`config.mk`:
```
export PLATFORM = ihp-sg13g2
export DESIGN_NAME = ecg_group_scheduler_flat
export DESIGN_NICKNAME = d
export VERILOG_FILES = /design/src/rtl/ecg_group_scheduler_if.sv /design/src/rtl/ecg_group_scheduler.sv /design/src/flat_wrapper.sv
export SDC_FILE = /design/constraint.sdc
export NUM_CORES = 1
export LEC_CHECK = 0
export BUFFER_PORTS_ARGS = -buffer_cell sg13g2_buf_2
export CORE_AREA = 17 17 80 83
export CTS_CLUSTER_DIAMETER = 80
export DETAILED_ROUTE_END_ITERATION = 10
export DIE_AREA = 0 0 97 100
export SYNTH_ARGS = -nofsm -noshare
export SYNTH_HDL_FRONTEND = slang
export SYNTH_SLANG_ARGS = --single-unit
```
`constraint.sdc`:
```
create_clock -name clk -period 2.26 [get_ports clk]
set_input_delay 0.452 -clock clk [delete_from_list [all_inputs] [get_ports clk]]
set_output_delay 0.452 -clock clk [all_outputs]
set_load 0.02 [all_outputs]
```
`src/rtl/ecg_group_scheduler_if.sv`:
```
// ecg_group_scheduler_if: encoder/packer handshake bundle for the ECG group scheduler
interface ecg_group_scheduler_if;
  logic       start;
  logic [2:0] comp_skip_in;
  logic       enc_valid_op;
  logic [6:0] enc_size;
  logic       out_ready;
  logic [1:0] ecgidx;
  logic [1:0] component_idx;
  logic       component_skip;
  logic       enc_strobe;
  logic       out_valid;
  logic       busy;
  logic       done;
  logic       err_oversize;
  logic [9:0] bit_count;
  modport master (
    input  start, comp_skip_in, enc_valid_op, enc_size, out_ready,
    output ecgidx, component_idx, component_skip, enc_strobe, out_valid,
           busy, done, err_oversize, bit_count
  );
  modport slave (
    output start, comp_skip_in, enc_valid_op, enc_size, out_ready,
    input  ecgidx, component_idx, component_skip, enc_strobe, out_valid,
           busy, done, err_oversize, bit_count
  );
endinterface

```
`src/rtl/ecg_group_scheduler.sv`:
```
// ecg_group_scheduler: sequences 12 ECG groups through the encoder; ECG_SCHED_BITCOUNT_EN adds a saturating bit_count
module ecg_group_scheduler (
  input logic clk,
  input logic rst,
  ecg_group_scheduler_if.master bus
);
  typedef enum logic [2:0] {IDLE, ISSUE, CAPTURE, HOLD, DONE} state_t;
  state_t state, state_nxt;
  logic [1:0] ecg_r, comp_r;
  logic [3:0] skip_r;
  logic err_r, adv, last;
  assign last = comp_r == 2'd2 && ecg_r == 2'd3;
  always_comb begin
    state_nxt = state;
    adv = 1'b0;
    unique case (state)
      IDLE:    state_nxt = bus.start ? ISSUE : IDLE;
      ISSUE:   state_nxt = CAPTURE;
      CAPTURE: begin
        state_nxt = bus.enc_valid_op ? HOLD : CAPTURE;
        adv = !bus.enc_valid_op;
      end
      HOLD:    adv = bus.out_ready;
      DONE:    state_nxt = IDLE;
      default: state_nxt = IDLE;
    endcase
    if (adv) state_nxt = last ? DONE : ISSUE;
  end
  always_ff @(posedge clk or negedge rst) begin
    if (!rst) begin
      state  <= IDLE;
      ecg_r  <= '0;
      comp_r <= '0;
      skip_r <= '0;
      err_r  <= 1'b0;
    end else begin
      state <= state_nxt;
      if (state == IDLE && bus.start) begin
        skip_r <= {1'b0, bus.comp_skip_in};
        err_r  <= 1'b0;
      end
      if (state == CAPTURE && !bus.enc_valid_op) err_r <= 1'b1;
      if (adv) begin
        ecg_r  <= ecg_r + 2'd1;
        comp_r <= last ? 2'd0 : comp_r + {1'b0, ecg_r == 2'd3};
      end
    end
  end
  assign bus.ecgidx         = ecg_r;
  assign bus.component_idx  = comp_r;
  assign bus.component_skip = state != IDLE && skip_r[comp_r];
  assign bus.enc_strobe     = state == ISSUE;
  assign bus.out_valid      = state == HOLD;
  assign bus.busy           = state != IDLE;
  assign bus.done           = state == DONE;
  assign bus.err_oversize   = err_r;
`ifdef ECG_SCHED_BITCOUNT_EN
  logic [6:0]  size_r;
  logic [9:0]  cnt_r;
  logic [10:0] sum;
  assign sum = {1'b0, cnt_r} + {4'd0, size_r};
  always_ff @(posedge clk or negedge rst) begin
    if (!rst) begin
      size_r <= '0;
      cnt_r  <= '0;
    end else begin
      if (state == IDLE && bus.start) cnt_r <= '0;
      if (state == CAPTURE) size_r <= bus.enc_size;
      if (state == HOLD && bus.out_ready) cnt_r <= sum[10] ? 10'h3ff : sum[9:0];
    end
  end
  assign bus.bit_count = cnt_r;
`else
  assign bus.bit_count = '0;
`endif
endmodule

```
`src/flat_wrapper.sv`:
```
// flat-port wrapper written by rule: the top's interface ports become plain ports
module ecg_group_scheduler_flat 
  (clk, rst, bus_start, bus_comp_skip_in, bus_enc_valid_op, bus_enc_size, bus_out_ready, bus_ecgidx, bus_component_idx, bus_component_skip, bus_enc_strobe, bus_out_valid, bus_busy, bus_done, bus_err_oversize, bus_bit_count);
  ecg_group_scheduler_if bus_i ();
  input logic clk;
  input logic rst;
  input wire logic [$bits(bus_i.start)-1:0] bus_start;
  input wire logic [$bits(bus_i.comp_skip_in)-1:0] bus_comp_skip_in;
  input wire logic [$bits(bus_i.enc_valid_op)-1:0] bus_enc_valid_op;
  input wire logic [$bits(bus_i.enc_size)-1:0] bus_enc_size;
  input wire logic [$bits(bus_i.out_ready)-1:0] bus_out_ready;
  output wire logic [$bits(bus_i.ecgidx)-1:0] bus_ecgidx;
  output wire logic [$bits(bus_i.component_idx)-1:0] bus_component_idx;
  output wire logic [$bits(bus_i.component_skip)-1:0] bus_component_skip;
  output wire logic [$bits(bus_i.enc_strobe)-1:0] bus_enc_strobe;
  output wire logic [$bits(bus_i.out_valid)-1:0] bus_out_valid;
  output wire logic [$bits(bus_i.busy)-1:0] bus_busy;
  output wire logic [$bits(bus_i.done)-1:0] bus_done;
  output wire logic [$bits(bus_i.err_oversize)-1:0] bus_err_oversize;
  output wire logic [$bits(bus_i.bit_count)-1:0] bus_bit_count;
  assign bus_i.start = bus_start;
  assign bus_i.comp_skip_in = bus_comp_skip_in;
  assign bus_i.enc_valid_op = bus_enc_valid_op;
  assign bus_i.enc_size = bus_enc_size;
  assign bus_i.out_ready = bus_out_ready;
  assign bus_ecgidx = bus_i.ecgidx;
  assign bus_component_idx = bus_i.component_idx;
  assign bus_component_skip = bus_i.component_skip;
  assign bus_enc_strobe = bus_i.enc_strobe;
  assign bus_out_valid = bus_i.out_valid;
  assign bus_busy = bus_i.busy;
  assign bus_done = bus_i.done;
  assign bus_err_oversize = bus_i.err_oversize;
  assign bus_bit_count = bus_i.bit_count;
  ecg_group_scheduler u_core (.clk(clk), .rst(rst), .bus(bus_i));
endmodule
```
* Word-level counts from Yosys, hierarchy flattened
Index checks and enable logic that the tools add are counted.
** Word-level totals
- Flip-flop bits (word level) :: 11
- Word-level logic and storage cells :: 34
- Input port bits :: 15
- Output and inout bits :: 20
** Cells by class
- Equal/unequal tests :: 7
- Multiplexer cells :: 11
- Reductions and logical operators :: 8
- $add $sub $neg :: 2
- Order comparisons :: 1
** Operators with widths (number)
- 3-bit case mux with 4 select lines :: 1
- 3-bit by 2-bit equality test with 1-bit output, second input constant :: 2
- 3-bit 2-to-1 mux :: 2
- 1-bit 2-to-1 mux :: 5
- 2-bit equality test, second input constant :: 2
- 1-bit logical AND :: 4
- 3-bit by 1-bit equality test with 1-bit output, second input constant :: 1
- 3-bit equality test, second input constant :: 1
- 3-bit zero test :: 1
- 2-bit by 3-bit < comparator with 1-bit output, second input constant :: 1
- 3-bit nonzero test :: 1
- 2-bit by 1-bit adder with 2-bit output :: 1
- 2-bit by 1-bit adder with 2-bit output, second input constant :: 1
- 1-bit binary-select mux with 2-bit select :: 1
- 2-bit 2-to-1 mux :: 1
- 2-bit by 1-bit inequality test with 1-bit output, second input constant :: 1
- 1-bit case mux with 2 select lines :: 1
- 2-bit nonzero test :: 1
- 1-bit zero test :: 1

* Depth between registers and ports, before layout
- Depth after elaboration :: 4
- Gate-level depth with buffers :: 3
- Depth with buffers taken out :: 3

* Least setup slack after synthesis
Ideal clock, no wire load.
- Path kind :: reg2out
- Start point :: register u_core.comp_r[1], in the netlist u_core.bus.component_idx[1]
- End point :: output bus_component_skip
- Cell stages (with the launch flop) :: 4
- Arrival time :: 0.641 ns
- Slack :: 1.167 ns
- Path buffers :: 0
- Required time :: 1.808 ns
- Cells stage by stage :: dfrbpq_1 -> nor2b_1 -> a22oi_1 -> a21oi_1
** On the way
- Word-level cells in the longest chain between the ends :: 3
** Ends and longest elaborated chain
- start, declared :: line ecg_group_scheduler.sv:9 : logic [1:0] ecg_r, comp_r;
- start signal, assigned :: line ecg_group_scheduler.sv:45 : comp_r <= last ? 2'd0 : comp_r + {1'b0, ecg_r == 2'd3};
- 1-bit binary-select mux with 2-bit select :: line ecg_group_scheduler.sv:51 : assign bus.component_skip = state != IDLE && skip_r[comp_r];
- 1-bit 2-to-1 mux (implied by the code) :: line ecg_group_scheduler.sv:51
- 1-bit logical AND :: line ecg_group_scheduler.sv:51
- end, declared :: line flat_wrapper.sv:14 : output wire logic [$bits(bus_i.component_skip)-1:0] bus_component_skip;
No other way between the ends. The select of a mux whose other input is x is not followed.

* Final worst setup path
Ends and elaborated chain as after synthesis.

==> flow_metrics.tcl <==
set metrics [dict create \
    outcome "finished clean" \
    synth_mux_area_share_pct 9.90 \
    hold_buffers 0 \
    layout_commonest_cell "buf_2" \
    cp.required_ps 1810 \
    finalHoldViolCount 0 \
    port_buffers 17 \
    finalSetupTns_ps 0 \
    layout_common_cells "20 x buf_2, 11 x dfrbpq_1, 10 x tielo" \
    synth-xor-area-share_pct 2.64 \
    drive_gt1_share_pct 29.9 \
    cp_slowest_stage_delay_ps 260 \
    cts_tree "done" \
    ir_worst_vdd_v 0.00104 \
    ys_ff_latch 11 \
    fin_skew_ps 2.32 \
    max_slew_margin_pct 92.5 \
    period_needed_ps 1320 \
    start_util_pct 29.1 \
    num_antenna_cells 0 \
    r2r_setup_slack_ps 1340 \
    die_x_um 97 \
    synthToLayoutAreaGrowth_pct 17.0 \
    ant_nets 0 \
    grt.total_usage_pct 2.96 \
    cp-end-kind "primary output" \
    rows 16 \
    syn_inst 66 \
    dp_worst_setup_slack_ps 1110 \
    place.gp.congestion 0.507 \
    wl_per_cell_um 22.3 \
    final_util_pct 34.1 \
    synth_compound_area_share_pct 6.10 \
    cts.sinks 11 \
    grt_pass1_vias 468 \
    seqPwrFrac_pct 53.8 \
    fin_crit_sh_pct 58.4 \
    synth_area_um2 1100 \
    dieArea_um2 9700 \
    drt_first_iter_violations 16 \
    p_leak_nw 160 \
    route.detailed.drc 0 \
    fanout_violations 0 \
    io_pins 35 \
    die_h_um 100 \
    cts.clk_slew.worst_paths_ps 60 \
    maxSlewViolCount 0 \
    routed.top_layer "Metal4" \
    setup_viol 0 \
    rsz0062_at_grt "no" \
    vias_per_cell 5.26 \
    clockRootBuffer "buf_2" \
    cts_max_level 1 \
    fmax_mhz 758 \
    wl_metal3_um 991 \
    postCtsSetupRepairBufs 0 \
    min_path_type "reg -> reg" \
    cap_viol_max_count 0 \
    synth_warnings 1 \
    crit_path_top_delay_cell "dfrbpq_1" \
    antenna_found_initial 0 \
    swShare_pct 31.7 \
    clk_latency_ps 160 \
    worstPathCellList "nor2b_1 > a22oi_1 > a21oi_1 > buf_2" \
    synth_comb_area_leader "simple AND/OR/NAND/NOR gates" \
    worst_pin_slew_ps 188 \
    grt_pass1_wl_um 3050 \
    synth_area_per_cell_um2 16.7 \
    dp_hpwl_um 1650 \
    seq_area_um2 539 \
    numCtsBuffers 3 \
    synth-seq-area-share_pct 49.0 \
    crit_type "reg -> out" \
    worst_slack_ps 940 \
    yosys.area_share.simple_pct 22.6 \
    dr.pass1.iters 2 \
    p_comb_share_pct 38.2 \
    nWellTaps 0 \
    powerDensity_nw_per_um2 637 \
    synth.distinct_cells 23 \
    p_int_uw 559 \
    nets 103 \
    core_area_um2 3770 \
    metal2_length_um 943 \
    vias 458 \
    cts.repair.resized 0 \
    nFillCells 252 \
    cts.path.max_buffers 2 \
    netSwitchingPower_uw 260 \
    grt_max_degree 9 \
    multiInputGateArea_um2 454 \
    overflow 0 \
    drt_wl_total_um 1940 \
    cp_max_fo 7 \
    clkPwrFrac_pct 8.0 \
    worstPathArrival_ps 870 \
    dr_wl_metal4_um 9 \
    worstSetupStartpointType "register" \
]
-- per-stage QoR --
stage          hold WS [ps]  power [mW]  std cells  instance area, um^2
3_5_place_dp            286       0.764         83                 1250
4_1_cts                 308       0.832         87                 1290
5_1_grt                 324       0.876         87                 1290
6_report                304       0.820         87                 1290
3_3_place_gp            287       0.758         83                 1250
2_1_floorplan           267       0.659         75                 1160
-- worst max-delay path: cells and delay by family, from the launching register on --
kind	cells	cell delay [ps]
flip-flops	1	260
AND/OR/NAND/NOR	1	170
AO/OA/AOI/OAI	2	170
buffers and inverters	1	110
-- power groups by stage --
stage | logic, mW | clock network [mW] | registers, mW
CTS | 0.321 | 0.0680 | 0.443
global route | 0.349 | 0.0764 | 0.451
detailed placement | 0.317 | 0 | 0.447
global placement | 0.315 | 0 | 0.444
floorplan | 0.203 | 0 | 0.456
finish | 0.313 | 0.0656 | 0.441
-- synthesized netlist by cell type --
cell type	count	share of area, %
dfrbpq_1	11	49
buf_1	10	6.6
mux2_1	6	9.9
inv_1	5	2.5
nor2_1	4	2.6
a21oi_1	3	2.5
nand2_1	3	2.0
nor2b_1	3	2.5
a22oi_1	2	2.0
nand2b_1	2	1.7
nor2b_2	2	2.3
nor3_1	2	1.7
nor4_1	2	2.0
o21ai_1	2	1.7
and2_1	1	0.83
and4_1	1	1.3
nand2_2	1	0.99
nand2b_2	1	1.3
nor3_2	1	1.5
nor4_2	1	2.0
tielo	1	0.66
xnor2_1	1	1.3
xor2_1	1	1.3
-- layer usage --
metal,up-vias,GRT usage (%)
Metal1,252,-
Metal5,-,0
Metal2,202,7.46
Metal3,4,4.79
Metal4,0,0
-- final timing paths --
check,start,end,cells past startpoint
setup / recovery,u_core.bus.component_idx[1],bus_component_skip,4
hold / removal,u_core.bus.ecgidx[1],u_core.bus.ecgidx[1],1
setup reg to reg,u_core.state[1],u_core.bus.component_idx[1],3
hold reg to reg,u_core.bus.ecgidx[1],u_core.bus.ecgidx[1],1
max in group asynchronous,rst,u_core.state[0],2
min in group asynchronous,rst,u_core.bus.err_oversize,1
-- state kept, by name, summed over array words and instances (netlist names) --
register and flops:
u_core.skip_r 3, u_core.bus.ecgidx 2, u_core.bus.component_idx 2, u_core.state 3
u_core.bus.err_oversize 1
-- cell families after synthesis --
| group | Yosys count |
|---|---|
| AOI/OAI and AO/OA | 7 |
| other | 1 |
| buffers and inverters | 15 |
| xor gates and xnor gates | 2 |
| muxes | 6 |
| and+or+nand+nor | 24 |
| DFF | 11 |
-- layout make-up --
| cell class | count | share of cell area (%) |
|---|---|---|
| inverters | 5 | 2.12 |
| tie cells | 10 | 5.64 |
| clock buffers | 3 | 2.12 |
| flip-flops and latches | 11 | 41.9 |
| clock inverters | 1 | 0.423 |
| repair buffers | 18 | 12.6 |
| multi-input cells | 39 | 35.3 |
Power figures use the tool's default switching activity.
